`src/rtl/sync_fifo_flags.sv`:
```
`default_nettype none
//------------------------------------------------------------------------------
// Module  : sync_fifo_flags
// Brief   : Single-clock FIFO with occupancy count, almost flags, sticky
//           overflow/underflow and selectable FWFT read mode.
// Rev     : 1.0  initial release
//------------------------------------------------------------------------------
module sync_fifo_flags #(
    parameter int DATA_WIDTH = 8,
    parameter int DEPTH      = 16,
    parameter int AF_LEVEL   = DEPTH - 2,
    parameter int AE_LEVEL   = 2,
    parameter int FWFT       = 0
) (
    input  logic                          clk,
    input  logic                          rst,
    input  logic                          push,
    input  logic [DATA_WIDTH-1:0]         data_in,
    input  logic                          pop,
    output logic [DATA_WIDTH-1:0]         data_out,
    output logic                          rd_valid,
    output logic                          full,
    output logic                          empty,
    output logic                          almost_full,
    output logic                          almost_empty,
    output logic [$clog2(DEPTH):0]        count,
    output logic                          overflow,
    output logic                          underflow,
    input  logic                          clr_err
);

    localparam int AW = $clog2(DEPTH);
    localparam logic [AW:0] c_depth    = (AW+1)'(DEPTH);
    localparam logic [AW:0] c_af_level = (AW+1)'(AF_LEVEL);
    localparam logic [AW:0] c_ae_level = (AW+1)'(AE_LEVEL);

    logic [DATA_WIDTH-1:0] r_mem [DEPTH];
    logic [AW-1:0]         r_wr_ptr;
    logic [AW-1:0]         r_rd_ptr;
    logic [AW:0]           r_count;
    logic                  r_overflow;
    logic                  r_underflow;

    logic w_pop_ok;
    logic w_push_ok;

    // Flags decode only the registered count, never same-cycle requests.
    assign full         = (r_count == c_depth);
    assign empty        = (r_count == '0);
    assign almost_full  = (r_count >= c_af_level);
    assign almost_empty = (r_count <= c_ae_level);
    assign count        = r_count;
    assign overflow     = r_overflow;
    assign underflow    = r_underflow;

    // A pop on full frees a slot, so a simultaneous push still fits.
    assign w_pop_ok  = pop & ~empty;
    assign w_push_ok = push & (~full | w_pop_ok);

    always_ff @(posedge clk) begin
        if (!rst && w_push_ok) begin
            r_mem[r_wr_ptr] <= data_in;
        end
    end

    always_ff @(posedge clk) begin
        if (rst) begin
            r_wr_ptr    <= '0;
            r_rd_ptr    <= '0;
            r_count     <= '0;
            r_overflow  <= 1'b0;
            r_underflow <= 1'b0;
        end else begin
            if (w_push_ok) begin
                r_wr_ptr <= r_wr_ptr + AW'(1);
            end
            if (w_pop_ok) begin
                r_rd_ptr <= r_rd_ptr + AW'(1);
            end
            case ({w_push_ok, w_pop_ok})
                2'b10:   r_count <= r_count + (AW+1)'(1);
                2'b01:   r_count <= r_count - (AW+1)'(1);
                default: r_count <= r_count;
            endcase
            // A new error in the same cycle as clr_err keeps the flag set.
            r_overflow  <= (r_overflow  & ~clr_err) | (push & ~w_push_ok);
            r_underflow <= (r_underflow & ~clr_err) | (pop  & ~w_pop_ok);
        end
    end

    generate
        if (FWFT != 0) begin : g_fwft
            // Head word is shown only while it is valid so nothing stale leaks out.
            assign data_out = empty ? '0 : r_mem[r_rd_ptr];
            assign rd_valid = ~empty;
        end else begin : g_std
            logic [DATA_WIDTH-1:0] r_data_out;
            logic                  r_rd_valid;

            always_ff @(posedge clk) begin
                if (rst) begin
                    r_data_out <= '0;
                    r_rd_valid <= 1'b0;
                end else begin
                    r_rd_valid <= w_pop_ok;
                    if (w_pop_ok) begin
                        r_data_out <= r_mem[r_rd_ptr];
                    end
                end
            end

            assign data_out = r_data_out;
            assign rd_valid = r_rd_valid;
        end
    endgenerate

endmodule
`default_nettype wire

```
`config.mk`:
```
export PLATFORM = ihp-sg13g2
export DESIGN_NAME = sync_fifo_flags
export DESIGN_NICKNAME = d
export VERILOG_FILES = /design/src/rtl/sync_fifo_flags.sv
export SDC_FILE = /design/constraint.sdc
export NUM_CORES = 1
export LEC_CHECK = 0
export ABC_CLOCK_PERIOD_IN_PS = 1600
export BUFFER_PORTS_ARGS = -buffer_cell sg13g2_buf_4
export CORE_MARGIN = 25
export CORE_UTILIZATION = 60
export DETAILED_ROUTE_END_ITERATION = 7
export GPL_TIMING_DRIVEN = 0
export PLACE_DENSITY = 0.81
export SYNTH_ARGS = -nofsm -noshare
export SYNTH_HDL_FRONTEND = slang
export SYNTH_SLANG_ARGS = --single-unit
```
`constraint.sdc`:
```
create_clock -name clk -period 1.6 [get_ports clk]
set_input_delay 0.08 -clock clk [delete_from_list [all_inputs] [get_ports clk]]
set_output_delay 0.08 -clock clk [all_outputs]
set_load 0.02 [all_outputs]
```
# [Yosys cells after proc, flatten, opt, wreduce, memory -nomap -nowiden]
# Memories as Yosys holds them, arrays and structs flattened. A register that Yosys moved wholly into a read port is not among the register bits.
# Index checks and enable logic that the tools add are counted.
# Widths: inputs -> output; s select.
[totals] reg_bits=16 latch_bits=0 ramBits=128 romBits=0 inputBits=13 output_inout_bits=20 word_cells=37 mem_count=1
[op_classes] n_addsub=4 multipliers=0 div_mod_pow=0 order_cmp=2 eq_ne=3 shifts=0 n_mux=3 n_bitwise=14 reduce_logical=4
[memory_table] name="r_mem" words=16 word_bits=8 rd=1 rd_ports_with_merged_regs=1 wr=1 line_no="37" rtl="logic [DATA_WIDTH-1:0] r_mem [DEPTH];"
[ops] op="$pmux 5 s2" count=1
[ops] op="$add 4x1->4 const B" count=2
[ops] op="$and 1x1->1" count=6
[ops] op="$add 5x1->5 const B" count=1
[ops] op="$eq 5x5->1 const B" count=1
[ops] op="$ge 5x4->1 const B" count=1
[ops] op="$le 5x2->1 const B" count=1
[ops] op="$logic_not 5->1" count=1
[ops] op="$not 1->1" count=5
[ops] op="$sub 5x1->5 const B" count=1
[ops] op="$or 1x1->1" count=3
[ops] op="$eq 2x1->1 const B" count=1
[ops] op="$eq 2x2->1 const B" count=1
[ops] op="$mux 1" count=2
[ops] op="$reduce_bool 2->1" count=1
[ops] op="$logic_and 1x1->1" count=1
[ops] op="$logic_not 1->1" count=1

# [Depth between registers and ports, before layout]
# Gate-level depths: netlist of the first run.
[depth] word_depth=8 depth_mapped=8

# [Worst setup path after synthesis of the first run]
# No wires, ideal clock.
[synth_timing] path_type="register to register" from="reg r_count[0], in the netlist count[0]" to="mem r_mem[14][0]" setup_time_ns=0.122 arrival_time_ns=1.183 t_required_ns=1.478 path_slack_ns=0.295 path_stages_with_launch=9 path_buffers=3 period_less_slack_ns=1.305 path_cell_list="dfrbpq_1 buf_8 or4_1 buf_4 nor3_2 nor4_2 nand3_1 buf_8 mux2_1"
[synth_between] elab_chain_len=8 elab_cells_between_ends=10 cone_classes="1 x eq/ne; 2 x mux; 5 x bitwise; 2 x reduce/logical"
[synth_rtl] item="start: declaration" line_no="40" rtl="logic [AW:0] r_count;"
[synth_rtl] item="start signal: assignment" line_no="81" rtl="2'b10: r_count <= r_count + (AW+1)'(1);"
[synth_rtl] item="start signal: assignment" line_no="82" rtl="2'b01: r_count <= r_count - (AW+1)'(1);"
[synth_rtl] item="start signal: assignment" line_no="83" rtl="default: r_count <= r_count;"
[synth_rtl] item="$logic_not 5->1" line_no="49" rtl="assign empty = (r_count == '0);"
[synth_rtl] item="$not 1->1" line_no="57" rtl="assign w_pop_ok = pop & ~empty;"
[synth_rtl] item="$and 1x1->1" line_no="57"
[synth_rtl] item="$or 1x1->1 *" line_no="58" rtl="assign w_push_ok = push & (~full | w_pop_ok);"
[synth_rtl] item="$and 1x1->1 *" line_no="58"
[synth_rtl] item="$logic_and 1x1->1 *" line_no="61" rtl="if (!rst && w_push_ok) begin"
[synth_rtl] item="$mux 1 *" line_no="61"
[synth_rtl] item="$mux 1 (implied by the code) *" line_no="62" rtl="r_mem[r_wr_ptr] <= data_in;"
[synth_rtl] item="end: declaration" line_no="37"
# Mark *: on every way between the ends. The rest lies on a longest branch, timed or not.

# [Worst setup path in the final report of the first run]
[layout_timing] from="reg r_count[0], in the netlist count[0]" to="mem r_mem[7][2]"
# Same word-level chain as after synthesis.

==> results of run 1 <==
area by class of cell:
| class | count | share of cell area |
|---|---|---|
| Timing Repair Buffer | 59 | 0.0435 |
| Buffer | 58 | 0.0510 |
| Sequential cell | 152 | 0.446 |
| Multi-Input combinational cell | 285 | 0.299 |
| Inverter | 5 | 0.00163 |
| Clock inverter | 8 | 0.00261 |
| Clock buffer | 49 | 0.0901 |
| Tie cell | 152 | 0.0661 |
flip-flops by register name, summed over array words and instances, names as in the netlist:
name / flops
count: 5
data_out: 8
overflow: 1
r_mem: 128
r_rd_ptr: 4
r_wr_ptr: 4
rd_valid: 1
underflow: 1
report_power, final:
group	total (W)	internal, W	switching (W)
combinational	0.00173	0.00100	0.000726
clock	0.00428	0.00298	0.00130
sequential	0.00584	0.00570	0.000143
per-stage QoR:
step	util	setup slack [ns]	cells	total power (W)	setup TNS, ns
floorplan	-	0.295	652	0.00709	0
global placement	0.674	0.107	674	0.00749	0
detailed placement	0.682	-0.181	696	0.00757	-1.61
CTS	0.762	0.0103	765	0.0119	0
global route	0.764	0.000672	768	0.0122	0
finish	0.764	0.0889	768	0.0119	0
worst max-delay path: cells and delay by family (launching register included):
kind	cells	cell delay, ns
multiplexers	1	0.21
buffers and inverters	4	0.47
flip-flops	1	0.19
AND/OR/NAND/NOR	4	0.52
how the worst min path moves through the flow:
stage / startpoint / to / cells past startpoint
3_3_place_gp: rst / data_out[5] / 2
5_1_grt: rst / data_out[7] / 3
4_1_cts: rst / data_out[7] / 3
3_5_place_dp: rst / data_out[7] / 2
6_report: rst / data_out[7] / 3
2_1_floorplan: rst / data_out[5] / 2
synthesized netlist by cell type (2+ instances only):
master         instances
dfrbpq_1             152
mux2_1               128
mux4_1                40
nand2_1               23
buf_8                 19
nor2_1                19
buf_1                 15
a21oi_1               11
buf_2                 10
buf_4                 10
nand2b_1               9
xor2_1                 8
nand3_1                6
o21ai_1                6
inv_1                  5
nand2_2                5
nor2b_1                5
dlygate4sd2_1          4
xnor2_1                4
nand4_1                3
nor3_2                 3
a22oi_1                2
nor4_1                 2
nor4_2                 2
or4_1                  2
layer usage:
metal / part of all wire / GRT usage / wire length, µm / vias up
Metal4: 0.033 / 0.000789 / 801 / 0
Metal1: - / - / - / 2341
Metal5: 0 / 0 / 0 / -
Metal3: 0.43 / 0.130 / 10400 / 93
Metal2: 0.54 / 0.221 / 13100 / 2130
what timing repair did:
action | in CTS | in global routing
hold buffers | 12 | 0
gates cloned | 0 | 0
endpoints found under the setup margin | 14 | 13
resized for setup | 5 | 5
setup buffers | 0 | 3
endpoints found under the hold margin | 61 | 0
pin swaps | 0 | 1
cells by family (layout without fill, tap and decap cells):
kind of cell / after synthesis / in the layout
DFF: 152 / 152
xor gates and xnor gates: 12 / 12
AOI/OAI and AO/OA: 19 / 19
other: 1 / 152
buffers and inverters: 63 / 179
muxes: 169 / 169
and+or+nand+nor: 85 / 85
layout by cell type (no fill, tap or decap), types with 2 or more instances in the layout:
cell and instances:
a21oi_1 11, a22oi_1 2, buf_1 33, buf_16 16, buf_2 14, buf_4 35
buf_8 52, dfrbpq_1 152, dlygate4sd2_1 4, dlygate4sd3_1 12, inv_1 13, mux2_1 128
mux4_1 40, nand2_1 23, nand2_2 5, nand2b_1 9, nand3_1 6, nand4_1 3
nor2_1 19, nor2b_1 5, nor3_2 3, nor4_1 2, nor4_2 2, o21ai_1 6
or4_1 2, tiehi 152, xnor2_1 4, xor2_1 8
==> metrics, run 1 <==
Yosys reg bits 152; register clock-pin slew on the reported worst setup and hold paths 0.03 ns; antenna violations before repair 0; endpoints failing setup 0; fraction of layout cells with a size suffix above 1 0.169; Simple-Gate Fraction of Synth Area 0.0587; Layout Nets 775; Final GP Congestion 0.514; Max-slew headroom 0.836; vias in the first global route 4843; setup slack, reg-to-reg 0.09 ns; design area 16700 µm²; clock tree sinks 152; DIE HEIGHT 199 µm; sequential share of the synthesized area 0.559; Die W 199 µm; RSZ-0062 raised after global routing no; CTS buffer count 49; CTS root buf buf_8; f_max 0.662 GHz; CP startpoint kind flip-flop; reg2reg path depth 9; die footprint 39600 µm²; DP HPWL 16.6 mm; area leader, netlist dfrbpq_1; Clk Latency, worst-skew pair 0.37 ns; # rows 39; Ys Warns 1; crit-path cells buf_8 > or4_1 > buf_4 > nor3_2 > nor3_2 > nand2b_1 > buf_8 > buf_2 > mux2_1; post-synth top area share 0.559; # diodes 0; worst setup path category reg2reg; GRT Overall Usage 0.0855; Worst path slowest cell mux2_1; minimum clock period 1.51 ns; largest net degree at the start of global routing 17; synthesized area 13300 µm²; crit path from count[0]; FILL cells 819; Yosys cell types 33; PD cells 710 nW/µm²; static leakage 462 nW; # Taps 0; Main synth FF type dfrbpq_1; Crit path required time 1.85 ns; critical path capture point r_mem[7][2]; Core Area 21900 µm²; R2R Path End r_mem[7][2]; Max clock buf depth 3; CTS tree built; crit share post-route 0.944; via count 4564; WHS 0.277 ns; placed cell area 14900 µm²; CP max FO 8; grt ovf 0; Slew @ Worst Pin 0.412 ns; first-pass GRT wire length 37.0 mm; # port buffers 22; post-synthesis xor/xnor area fraction 0.0131; Slew Limit Fails 0; Synth area leaders dfrbpq_1, mux2_1, mux4_1; compound-cell area share of the yosys netlist 0.0132; max-cap viol count 0; max-fanout violation count 1; Hold Vio Cnt, Final 0; Via density 5.94; synthesized area per cell 26.6 µm²; Initial Utilization 0.610; IO Count 33; Critical Path End Type flip-flop; DRT Pass-1 Iters 4; failing checks fanout limit; FF/Latch Area 7450 µm²; wire per inst 31.7 µm; Multi-input gate area 5000 µm²; reg2reg start count[0]; initial drt markers 222; multiplexer share of the synthesized area 0.290; P&R area growth vs syn 25.3%; Critical Path Max Stage Delay 0.21 ns; largest family of logic cells by synthesized area multiplexers; Max VDD drop 6.13 mV; Post-Route WL 24.3 mm; status complete, but fails checks; Worst Path Arrival 1.76 ns; DRC viols 0; H-tree lvl count 5; Antenna Violating Nets Remaining 0; Tightest Hold Check Type in2reg; clock skew 0.00789 ns; Syn Inst Count 501
Note: power is estimated with default switching activity, not from simulation.
==> run 2, diff against run 1 <==
- MAX_ROUTING_LAYER: not set -> Metal4
==> run 2 against run 1 <==
The run still ends with fanout limit unresolved. Critical path depth did not move. Largest power group unchanged. Die area unchanged. Via count is 0.61% lower. Sequential power hardly changed. Worst hold slack improved by 0.0025 ns. Routed wire length is 0.24% lower. Non-clock buffer count did not move. Setup slack improved by 0.012 ns. Utilization unchanged.
==> metrics, run 2 (synthesized netlist as in run 1, its figures left out) <==
status complete, but fails checks; failing checks fanout limit; Worst Path Arrival 1.74 ns (-0.02 ns); hold endpoint data_out[7]; Hold Path Depth 3 (unchanged); PD cells 710 nW/µm² (about the same); # port buffers 22 (unchanged); Post-Route WL 24.3 mm (-0.24%); crit share post-route 0.937 (-0.00720); H-tree lvl count 5 (unchanged); Tightest Hold Check Type in2reg; Initial Utilization 0.610 (unchanged); clock skew 0.00646 ns (-0.00143 ns); f_max 0.667 GHz (+0.77%); clock power share 0.361 (about the same); Die W 199 µm (unchanged); IO Count 33 (unchanged); DIE HEIGHT 199 µm (unchanged); vias in the first global route 4857 (+0.29%); Via density 5.91 (-0.61%); Sw Share 0.183 (about the same); wire length on Metal2 13.3 mm (+1.3%); fraction of layout cells with a size suffix above 1 0.169 (unchanged); GRT Overall Usage 0.119 (+0.0333); # Taps 0 (unchanged); reg2reg path depth 9 (unchanged); register clock-pin slew on the reported worst setup and hold paths 0.03 ns (about the same); CTS buffer count 49 (unchanged); Final GP Congestion 0.637 (+24%); Clk Latency, worst-skew pair 0.37 ns (about the same); Layout Nets 775 (unchanged); CTS root buf buf_8; Metal4 wire len 649 µm (-19%); hold path startpoint rst; Sequential Power Share 0.493 (about the same); worst setup path category reg2reg; DRT Pass-1 Iters 5 (+1); FILL cells 819 (unchanged); reg2reg start count[0]; initial drt markers 232 (+4.5%); Antenna Violating Nets Remaining 0 (unchanged); Slew Limit Fails 0 (unchanged); wire per inst 31.6 µm (-0.24%); first-pass GRT wire length 37.2 mm (+0.39%); GR Util Metal4 0.000789 (unchanged); DRC viols 0 (unchanged); Crit path required time 1.84 ns (about the same); antenna violations before repair 0 (unchanged); Slew @ Worst Pin 0.406 ns (-0.00594 ns); largest net degree at the start of global routing 17 (unchanged); GRT Max-Usage Layer Metal2; die footprint 39600 µm² (unchanged); grt ovf 0 (unchanged); Final Power 0.0118 W (about the same); CTS tree built; max-cap viol count 0 (unchanged); # diodes 0 (unchanged); largest reg by FF count r_mem; WL Metal3 10.3 mm (-0.78%); crit path from count[0]; Util after Layout 0.764 (unchanged); commonest cells after routing, fill and taps aside dfrbpq_1, tiehi, mux2_1, buf_8, mux4_1; Hold Vio Cnt, Final 0 (unchanged); max-fanout violation count 1 (unchanged); Combinational Power Share 0.146 (about the same); minimum clock period 1.50 ns (-0.0115 ns); via count 4536 (-0.61%); Critical Path End Type flip-flop; # rows 39 (unchanged); Pint 0.00968 W (about the same); max FFs per register 128 (unchanged); static leakage 462 nW (unchanged); Max VDD drop 6.16 mV (+0.50%); Max clock buf depth 3 (unchanged); endpoints failing setup 0 (unchanged); P_sw 0.00217 W (-0.13%); CP max FO 8 (unchanged); WHS 0.279 ns (+0.00254 ns); Metal2 global-route usage 0.224 (+0.00248); R2R Path End r_mem[7][2]; Max-slew headroom 0.838 (+0.00237); Core Area 21900 µm² (unchanged); CP startpoint kind flip-flop; setup slack, reg-to-reg 0.10 ns (about the same); RSZ-0062 raised after global routing no; P&R area growth vs syn 25.3% (unchanged); routing usage on Metal3 0.129 (-0.00105); DP HPWL 16.6 mm (unchanged); clock tree sinks 152 (unchanged)
==> run 2: cell counts in the layout (fill, tap and decap cells not counted) <==
No cell type changed its count.
==> run 2: per-layer routing <==
layer | up-vias | share of wire
Metal3 | 94 | 0.42
Metal4 | 0 | 0.027
Metal1 | 2344 | -
Metal2 | 2098 | 0.55
Metal5 | - | 0
==> run 2: worst max-delay path by stage <==
stage	end	slack [ns]	cells after the start
final	r_mem[7][2]	0.10	9
after global routing	r_mem[7][2]	0.008	9
after CTS	data_out[4]	0.01	7
after detailed placement	data_out[2]	-0.18	7
after global placement	data_out[2]	0.11	6
after floorplan	r_mem[14][0]	0.29	8
==> run 2: final cells by class <==
cell class                      instances  area [µm²]  share of cell area
Timing Repair Buffer                   59         726              0.0435
Clock inverter                          8        43.5             0.00261
Tie cell                              152        1100              0.0661
Buffer                                 58         851              0.0510
Inverter                                5        27.2             0.00163
Multi-Input combinational cell        285        5000               0.299
Sequential cell                       152        7450               0.446
Clock buffer                           49        1500              0.0901
==> run 2: through the flow <==
step                      instance area [µm²]  setup WS (ns)  std cells  setup TNS (ns)
after CTS                               16700         0.0103        765               0
after global placement                  14700          0.107        674               0
after floorplan                         14400          0.295        652               0
after global routing                    16700        0.00812        768               0
after detailed placement                14900         -0.181        696           -1.61
final                                   16700          0.100        768               0
==> run 2: critical path, stage by stage, from the launching register on <==
cell and delay (ns):
dfrbpq_1 0.19, buf_8 0.09, or4_1 0.20, buf_4 0.09, nor3_2 0.16, nor3_2 0.09
nand2b_1 0.07, buf_8 0.09, buf_2 0.19, mux2_1 0.20
==> run 2: power by group through the flow <==
stage / Clock, W / Combinational [W] / Sequential [W]
floorplan: 0 / 0.00119 / 0.00590
global placement: 0 / 0.00163 / 0.00586
detailed placement: 0 / 0.00169 / 0.00588
CTS: 0.00430 / 0.00172 / 0.00584
global route: 0.00450 / 0.00185 / 0.00587
finish: 0.00428 / 0.00173 / 0.00584
==> run 2: timing repair <==
item	CTS	global route
hold endpoints to repair	61	0
pin swaps	0	1
hold buffers	12	0
setup buffers	0	3
gates resized for setup	5	5
setup endpoints to repair	14	13
==> run 3, diff against run 2 <==
- ABC_CLOCK_PERIOD_IN_PS: 1600 -> 1700
- clock period: 1.6 -> 1.7 ns (I/O delays scaled with it)
==> run 3 against run 2 <==
The flow still finishes with violations (fanout limit). Combinational power decreased by 6%. Power is 5.9% lower. Clock skew down 0.00060 ns. Largest power group unchanged. Critical endpoint is now data_out[2]. Critical path depth fell by 2. Critical path type unchanged. Setup slack improved by 0.0095 ns. Routed wire length is essentially flat. Die area did not move.
==> metrics, run 3 (synthesized netlist as in run 1, its figures left out) <==
status complete, but fails checks; failing checks fanout limit; R2R Path End data_out[2]; DRC viols 0 (unchanged); # Taps 0 (unchanged); IO Count 33 (unchanged); # rows 39 (unchanged); Critical Path Max Stage Delay 0.31 ns (+0.11 ns); Initial Utilization 0.610 (unchanged); slack of the critical path 0.110 ns (+0.00947 ns); CP startpoint kind flip-flop; Crit path required time 1.95 ns (+0.11 ns); initial drt markers 247 (+6.5%); design area 16700 µm² (-0.25%); Slew @ Worst Pin 0.400 ns (-0.00623 ns); RSZ-0062 raised after global routing no; Sequential Power Share 0.493 (about the same); Finished Layout Cells 765 (-0.39%); static leakage 464 nW (+0.28%); reg2reg path depth 7 (-2); critical path capture point data_out[2]; CP max FO 8 (unchanged); max-fanout violation count 1 (unchanged); reg2reg start r_rd_ptr[1]; P_sw 0.00204 W (-5.8%); FILL cells 822 (+0.37%); Top Family by Delay on Critical Path buffers and inverters; largest reg by FF count r_mem; Final Power 0.0112 W (-5.9%); clock power share 0.362 (about the same); P&R area growth vs syn 25.0%; Sw Share 0.183 (+0.000215); crit path from r_rd_ptr[1]; Antenna Violating Nets Remaining 0 (unchanged); Hold Vio Cnt, Final 0 (unchanged); DP HPWL 16.6 mm (unchanged); endpoints failing setup 0 (unchanged); Clk Latency, worst-skew pair 0.37 ns (about the same); placed cell area 14900 µm² (unchanged); vias in the first global route 4860 (+0.062%); Critical Path End Type flip-flop; Final GP Congestion 0.637 (unchanged); max FFs per register 128 (unchanged); clock skew 0.00586 ns (-0.000600 ns); CTS buffer count 49 (unchanged); Via density 5.94 (+0.57%); Setup Fix Bufs, Post-CTS 0 (unchanged); setup slack, reg-to-reg 0.11 ns (about the same); Slew Limit Fails 0 (unchanged); Post-Route WL 24.3 mm (about the same); commonest cells after routing, fill and taps aside dfrbpq_1, tiehi, mux2_1, buf_8, mux4_1; Place WS -0.0812 ns (+0.100 ns); WP buf/inv 3 (-1); f_max 0.629 GHz (-5.7%); # diodes 0 (unchanged); crit share post-route 0.935 (-0.00188); Worst Path Arrival 1.84 ns (+0.10 ns); clock tree sinks 152 (unchanged); placed insts 696 (unchanged); antenna violations before repair 0 (unchanged); largest net degree at the start of global routing 17 (unchanged); first-pass GRT wire length 37.2 mm (about the same); CP Depth 7 (-2); Pint 0.00911 W (-5.9%); DIE HEIGHT 199 µm (unchanged); Layout Nets 772 (-0.39%); Max-slew headroom 0.840 (+0.00249); crit-path cells buf_2 > buf_4 > buf_2 > mux4_1 > mux4_1 > nand2_1 > a21oi_1; Die W 199 µm (unchanged); CTS root buf buf_8; DRT Pass-1 Iters 5 (unchanged); die footprint 39600 µm² (unchanged); wire per inst 31.7 µm (+0.40%); grt ovf 0 (unchanged); Core Area 21900 µm² (unchanged); fraction of layout cells with a size suffix above 1 0.167 (-0.00195); minimum clock period 1.59 ns (+0.0905 ns); H-tree lvl count 5 (unchanged); via count 4544 (+0.18%); CTS tree built; PD cells 669 nW/µm² (-5.6%); GRT Overall Usage 0.119 (-0.000171); max-cap viol count 0 (unchanged); # port buffers 22 (unchanged); Max clock buf depth 3 (unchanged); Worst path slowest cell mux4_1; Tightest Hold Check Type in2reg; Combinational Power Share 0.145 (about the same); worst setup path category reg2reg; Max VDD drop 5.88 mV (-4.5%); register clock-pin slew on the reported worst setup and hold paths 0.02 ns (about the same)
run 3: changes by cell type in the layout (fill, tap and decap cells not counted), sizes merged:
cell	delta
buf	-3
run 3: final cells by class:
| type | count | area (µm²) | area share |
|---|---|---|---|
| sequential | 152 | 7450 | 0.447 |
| multi-input combinational | 285 | 5000 | 0.300 |
| clock buffer | 49 | 1500 | 0.0903 |
| tie | 152 | 1100 | 0.0662 |
| buffer | 58 | 851 | 0.0511 |
| timing repair buffer | 56 | 684 | 0.0411 |
| clock inverter | 8 | 43.5 | 0.00261 |
| inverter | 5 | 27.2 | 0.00163 |
run 3: power by group through the flow:
stage	logic, W	clock network [W]	registers (W)
global placement	0.00153	0	0.00552
CTS	0.00162	0.00405	0.00550
detailed placement	0.00159	0	0.00553
global route	0.00173	0.00423	0.00552
finish	0.00162	0.00403	0.00550
floorplan	0.00112	0	0.00555
run 3: worst min path at each step:
| stage | startpoint | end | slack (ns) | depth (start not counted) |
|---|---|---|---|---|
| 2_1_floorplan | rst | data_out[5] | 0.23 | 2 |
| 3_3_place_gp | rst | data_out[5] | 0.27 | 2 |
| 3_5_place_dp | rst | data_out[7] | 0.27 | 2 |
| 4_1_cts | rst | data_out[7] | 0.25 | 3 |
| 5_1_grt | rst | data_out[7] | 0.27 | 3 |
| 6_report | rst | data_out[7] | 0.29 | 3 |
run 3: repair_timing:
item	CTS	global route
hold buffers	12	0
gates resized for setup	4	1
setup endpoints to repair	9	2
hold endpoints to repair	60	0
run 3: worst reg2reg max path: cells and delay by family, from the launching register on:
kind	cells	stage delay [ns]
buf+inv	3	0.62
mux	2	0.57
flops	1	0.17
simple gates	1	0.06
compound gates	1	0.06
run 3: metrics by stage:
step	hold slack [ns]	util	TNS, ns
4_1_cts	0.250	0.762	0
3_5_place_dp	0.275	0.682	-0.305
5_1_grt	0.268	0.762	0
2_1_floorplan	0.230	-	0
3_3_place_gp	0.274	0.674	0
6_report	0.285	0.762	0
run 3: per-layer routing:
layer	vias to the layer above	GRT usage	wire, µm
Metal1	2338	-	-
Metal2	2114	0.222	13400
Metal3	92	0.130	10300
Metal4	0	0.000789	569
Metal5	-	-	0
